===== src/rtl/pipe_stage_elastic.sv =====
// Elastic pipeline register with valid/ready handshake, stall, flush and sticky halt.
// SKID=1 adds a second entry so in_ready does not depend on out_ready.
module pipe_stage_elastic #(
    parameter int unsigned        DATA_W    = 128,
    parameter int unsigned        SKID      = 1,
    parameter logic [DATA_W-1:0]  FLUSH_VAL = '0
) (
    input  logic              CLK,
    input  logic              nRST,
    input  logic              in_valid,
    output logic              in_ready,
    input  logic [DATA_W-1:0] in_data,
    input  logic              in_halt,
    output logic              out_valid,
    input  logic              out_ready,
    output logic [DATA_W-1:0] out_data,
    output logic              out_halt,
    input  logic              stall,
    input  logic              flush,
    output logic [1:0]        occupancy,
    output logic              halt_seen
);

    logic [DATA_W-1:0] r_main_data, r_skid_data;
    logic              r_main_halt, r_skid_halt;
    logic [1:0]        r_occ;
    logic              r_out_valid, r_out_halt, r_halt_seen, r_not_full;

    logic [DATA_W-1:0] w_main_data_nxt, w_skid_data_nxt;
    logic              w_main_halt_nxt, w_skid_halt_nxt;
    logic [1:0]        w_occ_nxt;
    logic              w_halt_seen_nxt;
    logic              w_room, w_push, w_pop;

    // SKID=1 uses the registered not-full flag; SKID=0 lets a pop free the slot same-cycle
    assign w_room   = (SKID != 0) ? r_not_full : (!r_out_valid || out_ready);
    assign in_ready = !stall && !flush && !r_halt_seen && w_room;
    assign w_push   = in_valid && in_ready;
    assign w_pop    = r_out_valid && out_ready && !stall && !flush;

    always_comb begin
        w_main_data_nxt = r_main_data;
        w_main_halt_nxt = r_main_halt;
        w_skid_data_nxt = r_skid_data;
        w_skid_halt_nxt = r_skid_halt;
        w_occ_nxt       = r_occ;
        w_halt_seen_nxt = r_halt_seen || (w_pop && r_main_halt);
        if (flush) begin
            w_main_data_nxt = FLUSH_VAL;
            w_main_halt_nxt = 1'b0;
            w_skid_data_nxt = FLUSH_VAL;
            w_skid_halt_nxt = 1'b0;
            w_occ_nxt       = 2'd0;
        end else if (!stall) begin
            if (SKID == 0) begin
                if (w_push) begin
                    w_main_data_nxt = in_data;
                    w_main_halt_nxt = in_halt;
                    w_occ_nxt       = 2'd1;
                end else if (w_pop) begin
                    w_occ_nxt       = 2'd0;
                end
            end else begin
                case (r_occ)
                    2'd0: begin
                        if (w_push) begin
                            w_main_data_nxt = in_data;
                            w_main_halt_nxt = in_halt;
                            w_occ_nxt       = 2'd1;
                        end
                    end
                    2'd1: begin
                        if (w_push && w_pop) begin
                            w_main_data_nxt = in_data;
                            w_main_halt_nxt = in_halt;
                        end else if (w_push) begin
                            w_skid_data_nxt = in_data;
                            w_skid_halt_nxt = in_halt;
                            w_occ_nxt       = 2'd2;
                        end else if (w_pop) begin
                            w_occ_nxt       = 2'd0;
                        end
                    end
                    default: begin
                        if (w_pop) begin
                            w_main_data_nxt = r_skid_data;
                            w_main_halt_nxt = r_skid_halt;
                            w_occ_nxt       = 2'd1;
                        end
                    end
                endcase
            end
        end
    end

    always_ff @(posedge CLK or negedge nRST) begin
        if (!nRST) begin
            r_main_data <= FLUSH_VAL;
            r_main_halt <= 1'b0;
            r_skid_data <= FLUSH_VAL;
            r_skid_halt <= 1'b0;
            r_occ       <= 2'd0;
            r_out_valid <= 1'b0;
            r_out_halt  <= 1'b0;
            r_halt_seen <= 1'b0;
            r_not_full  <= 1'b1;
        end else begin
            r_main_data <= w_main_data_nxt;
            r_main_halt <= w_main_halt_nxt;
            r_skid_data <= w_skid_data_nxt;
            r_skid_halt <= w_skid_halt_nxt;
            r_occ       <= w_occ_nxt;
            r_out_valid <= (w_occ_nxt != 2'd0);
            r_out_halt  <= (w_occ_nxt != 2'd0) && w_main_halt_nxt;
            r_halt_seen <= w_halt_seen_nxt;
            r_not_full  <= (w_occ_nxt != 2'd2);
        end
    end

    assign out_valid = r_out_valid;
    assign out_data  = r_main_data;
    assign out_halt  = r_out_halt;
    assign occupancy = r_occ;
    assign halt_seen = r_halt_seen;

endmodule


===== config.mk =====
export PLATFORM = ihp-sg13g2
export DESIGN_NAME = pipe_stage_elastic
export DESIGN_NICKNAME = d
export VERILOG_FILES = /design/src/rtl/pipe_stage_elastic.sv
export SDC_FILE = /design/constraint.sdc
export NUM_CORES = 1
export LEC_CHECK = 0
export BUFFER_PORTS_ARGS = -buffer_cell sg13g2_buf_4
export CORE_MARGIN = 25
export CORE_UTILIZATION = 51
export DETAILED_ROUTE_END_ITERATION = 6
export GPL_ROUTABILITY_DRIVEN = 0
export PLACE_DENSITY = 0.9
export RECOVER_POWER = 50
export REMOVE_ABC_BUFFERS = 1
export SLEW_MARGIN = 10
export SYNTH_ARGS = -nofsm -noshare
export SYNTH_HDL_FRONTEND = slang
export SYNTH_SLANG_ARGS = --single-unit

===== constraint.sdc =====
create_clock -name CLK -period 1.3 [get_ports CLK]
set_input_delay 0.26 -clock CLK [delete_from_list [all_inputs] [get_ports CLK]]
set_output_delay 0.26 -clock CLK [all_outputs]
set_load 0.02 [all_outputs]

==> flow_summary.toml, run 1 <==
[sta]
setup_ws_ps = -193.4
holdWs_ps = 138.3
worst_slew_pin_slew_ps = 285.5
period_minus_slack_ps = 1493
fin_skew_ps = 9.048
max_slew_margin_pct = 88.61
final.period_utilization_pct = 114.9
hold_viol_final = 0
rsz0062_at_grt = "yes"
report.final.slew_viol_count = 0
setup_viol = 244
drv_fanout = 0
fmax_ghz = 0.6696

[grt]
grt_pass1_wl_um = 95560
antenna_found_initial = 0
grt_max_degree = 9
grt_use_total_pct = 10.97
grt_pass1_vias = 12599
gr-total-overflow = 0

[power_and_ir_drop]
leakagePower_nw = 1252
ir_drop_mv = 11.33
p_per_area_mw_per_mm2 = 600.0

[clock_network]
cts-root-buf = "buf_8"
ctsLongestPathBuffers = 3
clock-sinks = 264
cts_made_buffers = 42
htreeDepth = 3
cts_tree = "done"
clk_latency_ps = 300
clk_pin_slew_ps = 30

[die]
die_w_um = 273.4
core_mm2 = 0.04883
initial_utilization_pct = 52.11
n_tap_cell = 0
rows = 58
die_y_um = 273.4
io_pins = 269
die_area_mm2 = 0.07473

[hold_path]
min-delay-start = "in_data[45]"
hold_path.class = "primary input to flop"
hold_depth = 3
holdPathEnd = "r_skid_data[45]"

[routing]
wl_um = 66190
drc = 0
wl_per_cell_um = 33.67
final_antenna_net_count = 0
vias_per_cell = 6.440
vias = 12661
dr.first_iter.drc_count = 1025
dr.pass1.iters = 5

[worst_setup_path]
r2r-end = "out_data[26]"
cpPeakStageDelay_ps = 290
path_max_fanout = 7
critical_path.slowest_cell = "or4_2"
endpoint_kind = "flop"
ff2ff_path_depth = 10
path_delay_family = "simple AND/OR/NAND/NOR gates"
path_buf_inv = 5
arrival_ps = 1660
ff2ff_setup_slack_ps = -190
required_ps = 1470
worst_setup_path_start_kind = "flop"
worstPathCellList = "or4_2, inv_8, a21oi_2, nor3_2, buf_8, buf_1, buf_8, buf_1, nor2_1, nor3_2"
critPathKind = "flop to flop"
timing.rr.start = "halt_seen"

[synthesis]
ys_top_cells_by_area = "dfrbpq_1, and2_1, nor3_2, a21oi_1, o21ai_1"
yosysWarnings = 1
synth_cell_types = 25
syn_area_mm2 = 0.02544
seq_area_frac_synth_pct = 50.83
syn_area_per_cell_um2 = 17.55
ys_seq_elements = 264
yosys.area.top_type_share_pct = 50.83
yosysTopAreaCell = "dfrbpq_1"
netlist_instances = 1450

[cells_and_area]
multiInputGateArea_mm2 = 0.01088
seq_area_mm2 = 0.01293
drive_gt1_share_pct = 41.10
antennaDiodeCount = 0
final_common_cell = "buf_4"
fin_util_pct = 74.28
fillCellCount = 1719
final_nets = 2096
area_growth_pct = 42.56
mostFrequentLayoutCells = "buf_4, dfrbpq_1, and2_1"

[status]
status = "finished with violations"
violations = "negative setup slack"

[flow_run]
drv_cap = 0

[placement]
port_buffers = 268
dp_hpwl_um = 44820
area by class of cell:
class / count / share of cell area, %
multi-input combinational: 1061 / 29.99
inverter: 4 / 0.09504
timing repair buffer: 588 / 28.66
sequential: 264 / 35.66
clock buffer: 49 / 5.587
state kept, by name, indices dropped and copies added, names as in the netlist:
register	count
halt_seen	1
r_not_full	1
out_halt	1
occupancy	2
r_skid_data	128
r_main_halt	1
r_skid_halt	1
out_data	128
out_valid	1
what timing repair did:
| item | in CTS | in global routing |
|---|---|---|
| gates resized for setup | 271 | 102 |
| endpoints found under the setup margin | 236 | 260 |
| hold buffers | 0 | 0 |
| pin swaps | 95 | 81 |
| gates cloned | 0 | 0 |
| setup buffers | 29 | 24 |
kinds of logic after synthesis:
logic type	count (synthesis)	synth area share, %
AO/OA/AOI/OAI	269	9.691
buffers and inverters	125	8.386
flip-flops	264	50.83
multiplexers	2	0.1426
AND/OR/NAND/NOR	790	30.95
metrics by stage:
step | cells | setup WS [ps] | total power [mW] | TNS, ps | instance area [um2]
floorplan | 1329 | -6911 | 12.77 | -1530390 | 23340
global placement | 1865 | -233.7 | 13.64 | -41950 | 30430
detailed placement | 1875 | -635.5 | 13.73 | -61920 | 30510
CTS | 1948 | -105.5 | 21.53 | -10160 | 35340
global route | 1966 | -246.0 | 22.23 | -32250 | 36270
finish | 1966 | -193.4 | 21.76 | -14780 | 36270
where the power goes:
part	switching, mW	internal (mW)	total (mW)
registers	0.237	11.6	11.8
logic	1.10	1.34	2.44
clock network	2.53	4.96	7.49
worst max-delay path by stage:
| stage | startpoint | endpoint | cells after the start |
|---|---|---|---|
| floorplan | occupancy[1] | r_skid_data[0] | 5 |
| global placement | flush | out_data[64] | 7 |
| detailed placement | flush | out_data[108] | 12 |
| CTS | r_not_full | out_data[108] | 10 |
| global route | halt_seen | out_data[26] | 10 |
| finish | halt_seen | out_data[26] | 10 |
tightest hold or removal path, cell delays in order:
cell and delay (ps):
buf_4 60, nand2b_1 40, o21ai_1 50
per-layer routing:
layer / global-route usage, % / vias to the layer above / part of all wire [%] / wire (um)
Metal5: 0 / - / 0.069 / 46
Metal1: - / 6026 / - / -
Metal2: 29.36 / 6034 / 55 / 36310
Metal4: 0.3193 / 11 / 5.6 / 3718
Metal3: 15.67 / 590 / 39 / 26120
cell usage after synthesis (all sizes together):
| cell | number |
|---|---|
| a21o | 1 |
| nand2b | 131 |
| mux2 | 2 |
| or4 | 1 |
| dfrbpq | 264 |
| nor3 | 131 |
| nand3 | 4 |
| a21oi | 133 |
| nor2 | 132 |
| a221oi | 3 |
| nor2b | 1 |
| and2 | 258 |
| nand2 | 131 |
| o21ai | 132 |
| buf | 121 |
| inv | 4 |
| nand4 | 1 |
Note: power is estimated with default switching activity, not from simulation.
==> run 2: changes to the inputs <==
Settings changed: RECOVER_POWER 50 to unset.
==> run 2 against run 1 <==
The run still ends with negative setup slack unresolved. Sequential share of layout area shrank 0.11 points. First-iteration DRC count up 1.2%. Sequential cell count unchanged. Final cell count unchanged. Core utilization increased by 0.23 points. Routed wire length grew 0.21%. Register-to-register slack is essentially flat. Combinational power hardly changed. Clock skew about the same. Cell area increased by 0.31%. Largest cell class unchanged. Largest power group unchanged.
==> flow_summary.toml, run 2 (synthesized netlist as in run 1, its figures left out) <==
[status]
status = "finished with violations"
violations = "negative setup slack"

[sta]
fmax_ghz = 0.6689
fin_skew_ps = 8.896
report.final.slew_viol_count = 0
setup_viol = 240
hold_viol_final = 0
period_minus_slack_ps = 1495
drv_fanout = 0
setup_ws_ps = -194.9
rsz0062_at_grt = "yes"
final.period_utilization_pct = 115.0
worst_slew_pin_slew_ps = 248.5
max_slew_margin_pct = 90.09

[grt]
grt_max_degree = 9
grt_pass1_vias = 12599
grt_pass1_wl_um = 95560
grt_use_total_pct = 10.97
antenna_found_initial = 0
gr-total-overflow = 0

[placement]
dp_hpwl_um = 44820
port_buffers = 268
dp.cells = 1875
placed_area_mm2 = 0.03051
dp_slack_ps = -635.5

[routing]
wl_um = 66330
route.metal3.wl_um = 26270
vias_per_cell = 6.434
dr.pass1.iters = 5
wl_metal2_um = 36650
final_antenna_net_count = 0
dr.first_iter.drc_count = 1037
vias = 12649
routed-wl-metal4_um = 3387
drc = 0
wl_per_cell_um = 33.74

[power_and_ir_drop]
p_per_area_mw_per_mm2 = 598.6
p_int_mw = 17.91
switching_share_pct = 17.75
ir_drop_mv = 11.35
p_comb_share_pct = 11.3
power_switching_mw = 3.865
p_total_mw = 21.78
clkPwrFrac_pct = 34.4
leakagePower_nw = 1250
seqPwrFrac_pct = 54.3

[cells_and_area]
final_nets = 2096
drive_gt1_share_pct = 41.91
mostFrequentLayoutCells = "buf_4, dfrbpq_1, and2_1"
final_cells = 1966
stdcell_area_mm2 = 0.03638
fillCellCount = 1703
final_common_cell = "buf_4"
fin_util_pct = 74.51
area_growth_pct = 43.00
antennaDiodeCount = 0

[worst_setup_path]
required_ps = 1470
endpoint_kind = "flop"
arrival_ps = 1660
path_max_fanout = 7
path_delay_family = "simple AND/OR/NAND/NOR gates"
cpPeakStageDelay_ps = 290
critPathKind = "flop to flop"
path_buf_inv = 5
worstPathCellList = "or4_2, inv_8, a21oi_2, nor3_2, buf_8, buf_1, buf_8, buf_1, nor2_1, nor3_2"
worst_setup_path_start_kind = "flop"
critical_path.slowest_cell = "or4_2"

[clock_network]
ctsLongestPathBuffers = 3
cts_tree = "done"
htreeDepth = 3
cts_made_buffers = 42
clk_latency_ps = 300
cts-root-buf = "buf_8"
clk_pin_slew_ps = 30
clock-sinks = 264

[die]
die_y_um = 273.4
core_mm2 = 0.04883
rows = 58
n_tap_cell = 0
die_area_mm2 = 0.07473
initial_utilization_pct = 52.11
die_w_um = 273.4
io_pins = 269

[flow_run]
drv_cap = 0

[hold_path]
hold_path.class = "primary input to flop"
-- run 2: changes by cell type in the layout (fill, tap and decap cells not counted) --
| cell | delta |
|---|---|
| buf_4 | +2 |
| buf_2 | +9 |
| buf_8 | +5 |
| buf_1 | -16 |
-- run 2: per-layer routing --
layer	part of all wire (%)	vias to the layer above	GRT usage, %
Metal3	40	540	15.67
Metal1	-	6025	-
Metal2	55	6080	29.36
Metal4	5.1	4	0.3193
Metal5	0.020	-	0
-- run 2: timing repair --
action | 4_1_cts | 5_1_grt
pin swaps | 95 | 81
endpoints found under the setup margin | 236 | 260
hold buffers | 0 | 0
setup buffers | 29 | 24
gates resized for setup | 271 | 102
-- run 2: power groups by stage --
stage          Clock [mW]  Combinational (mW)  Sequential (mW)
3_5_place_dp            0                1.87             11.9
2_1_floorplan           0               0.853             11.9
4_1_cts              7.46                2.26             11.8
6_report             7.48                2.46             11.8
5_1_grt              7.78                2.60             11.9
3_3_place_gp            0                1.80             11.8
-- run 2: stage by stage --
step | TNS [ps] | hold slack, ps
2_1_floorplan | -1530390 | 261.0
3_3_place_gp | -41950 | 269.1
3_5_place_dp | -61920 | 274.2
4_1_cts | -10160 | 106.1
5_1_grt | -32250 | 106.4
6_report | -14760 | 138.6
-- run 2: worst paths after layout --
path	start	to	slack [ps]	depth (start not counted)
worst max-delay path	halt_seen	out_data[26]	-190	10
worst min-delay path	in_data[45]	r_skid_data[45]	140	3
worst max register to register	halt_seen	out_data[26]	-190	10
worst min register to register	r_skid_data[23]	r_skid_data[23]	280	2
max in group asynchronous	nRST	out_data[123]	570	3
min in group asynchronous	nRST	r_skid_data[7]	320	2
-- run 2: cell type report --
cell class              instances  area, um2  area share [%]
flip-flops and latches        264      12930           35.55
multi-input cells            1061      10880           29.90
repair buffers                588      10510           28.88
clock buffers                  49       2027           5.570
inverters                       4      34.47         0.09475
-- run 2: worst reg2reg max path, stage by stage (launching register included) --
cell	delay, ps
dfrbpq_1	170
or4_2	290
inv_8	40
a21oi_2	60
nor3_2	180
buf_8	150
buf_1	110
buf_8	100
buf_1	100
nor2_1	60
nor3_2	90
==> run 3: changes to the inputs <==
Settings changed: CORE_MARGIN 25 to 20.
==> run 3 against run 2 <==
The flow still finishes with violations (negative setup slack). Routed wire length shrank 1.3%. Sequential power hardly changed. Die area decreased by 7.2%. Cell area increased by 0.25%. Global-route usage rose by 0.25 points. Sequential share of layout area down 0.090 points. Maximum frequency rose by 5.6%. Non-clock buffer count up 11. Core utilization about the same. First-iteration DRC count shrank 15%. Critical path type unchanged. Highest routed layer unchanged.
==> flow_summary.toml, run 3 (synthesized netlist as in run 1, its figures left out) <==
[worst_setup_path]
ff2ff_path_depth = 8
ff2ff_setup_slack_ps = -120
critPathKind = "flop to flop"
required_ps = 1460
timing.rr.start = "r_not_full"
arrival_ps = 1570
path_max_fanout = 7
crit_start = "r_not_full"
endpoint_kind = "flop"
r2r-end = "r_skid_data[80]"
worst_setup_path_start_kind = "flop"

[hold_path]
min-delay-start = "in_data[19]"
hold_depth = 3
hold_path.class = "primary input to flop"
holdPathEnd = "r_skid_data[19]"

[cells_and_area]
drive_gt1_share_pct = 41.78
area_growth_pct = 43.36
final_nets = 2107
final_common_cell = "buf_4"
fin_util_pct = 74.54
seq_area_mm2 = 0.01293
antennaDiodeCount = 0
multiInputGateArea_mm2 = 0.01080
mostFrequentLayoutCells = "buf_4, dfrbpq_1, and2_1"
fillCellCount = 1721

[placement]
dp_hpwl_um = 43190
dp_slack_ps = -458.2
port_buffers = 268

[routing]
vias = 12599
wl_per_cell_um = 33.11
drc = 0
wl_um = 65460
dr.first_iter.drc_count = 883
dr.pass1.iters = 5
final_antenna_net_count = 0
vias_per_cell = 6.373

[die]
die_w_um = 263.4
initial_utilization_pct = 51.99
die_area_mm2 = 0.06936
die_y_um = 263.4
core_mm2 = 0.04893
io_pins = 269
rows = 58
n_tap_cell = 0

[clock_network]
cts_made_buffers = 42
cts_tree = "done"
ctsLongestPathBuffers = 3
cts-root-buf = "buf_8"
clk_pin_slew_ps = 30
htreeDepth = 3
clk_latency_ps = 300
clock-sinks = 264

[grt]
globalRoutemetal3Util_pct = 16.95
grt_busiest_layer = "Metal2"
gr-total-overflow = 0
grt_use_total_pct = 11.22
globalRoutemetal2Util_pct = 28.95
grt_pass1_wl_um = 91740
antenna_found_initial = 0
grt_max_degree = 9
use_metal4_pct = 0.2944
grt_pass1_vias = 12499

[sta]
fmax_ghz = 0.7067
report.final.slew_viol_count = 0
setup_viol = 239
fin_skew_ps = 10.11
hold_viol_final = 0
final.period_utilization_pct = 108.8
drv_fanout = 0
setup_ws_ps = -115.0
max_slew_margin_pct = 89.04
worst_slew_pin_slew_ps = 274.8
period_minus_slack_ps = 1415
fin_tns_setup_ps = -15050
rsz0062_at_grt = "yes"

[power_and_ir_drop]
switching_share_pct = 17.74
p_per_area_mw_per_mm2 = 596.8
leakagePower_nw = 1251
power_switching_mw = 3.861
ir_drop_mv = 10.27
seqPwrFrac_pct = 54.3
p_int_mw = 17.91
clkPwrFrac_pct = 34.4
p_total_mw = 21.77
p_comb_share_pct = 11.3

[flow_run]
drv_cap = 0

[status]
violations = "negative setup slack"
status = "finished with violations"
[run 3: changes by cell type in the layout (fill, tap and decap cells not counted), moves of 3 or more]
cell     before  now
buf_16      132  129
nor3_1        7    4
buf_1       156  141
and2_2        1    4
nor3_2      124  127
nand2_2     115   84
nand2_1      16   47
buf_2        24   38
buf_8        53   61
and2_1      257  254
buf_4       272  279
[run 3: stage by stage]
stage | cells | cell area (um2) | hold WS [ps]
final | 1977 | 36480 | 139.0
after global routing | 1977 | 36480 | 108.9
after CTS | 1955 | 35130 | 111.7
after detailed placement | 1882 | 30540 | 274.3
after global placement | 1877 | 30510 | 268.8
after floorplan | 1329 | 23340 | 261.0
[run 3: area by class of cell]
| type | instances | share of cell area, % |
|---|---|---|
| flip-flops and latches | 264 | 35.46 |
| multi-input cells | 1061 | 29.61 |
| inverters | 4 | 0.09451 |
| clock buffers | 49 | 5.556 |
| repair buffers | 599 | 29.28 |
[run 3: routing by layer]
layer	wire length (um)	share of wire (%)
Metal4	3212	4.9
Metal2	35530	54
Metal3	26670	41
Metal5	42	0.064
[run 3: worst max-delay path by stage]
stage                             endpoint  slack, ps  cells past startpoint
after global routing          out_data[54]       -190                     10
after floorplan             r_skid_data[0]      -6910                      5
after global placement        out_data[59]       -250                     10
final                      r_skid_data[80]       -120                      8
after detailed placement  r_skid_data[118]       -460                     11
after CTS                      out_data[3]        -80                     10
[run 3: repair_timing]
item	CTS	global route
hold buffers	0	0
pin swaps	46	148
resized for setup	237	101
setup buffers	24	27
endpoints found under the setup margin	242	260
[run 3: power by group through the flow]
stage	sequential, mW	clock (mW)	combinational [mW]
final	11.8	7.49	2.46
after global routing	11.8	7.78	2.60
after CTS	11.8	7.46	2.22
after detailed placement	11.9	0	1.86
after global placement	11.8	0	1.80
after floorplan	11.9	0	0.853
[run 3: critical path: stages, from the launching register on]
cell and delay, ps:
dfrbpq_1 170, or4_2 300, nor3_2 110, o21ai_1 190, buf_8 140, buf_16 90
buf_16 80, buf_16 70, o21ai_1 110
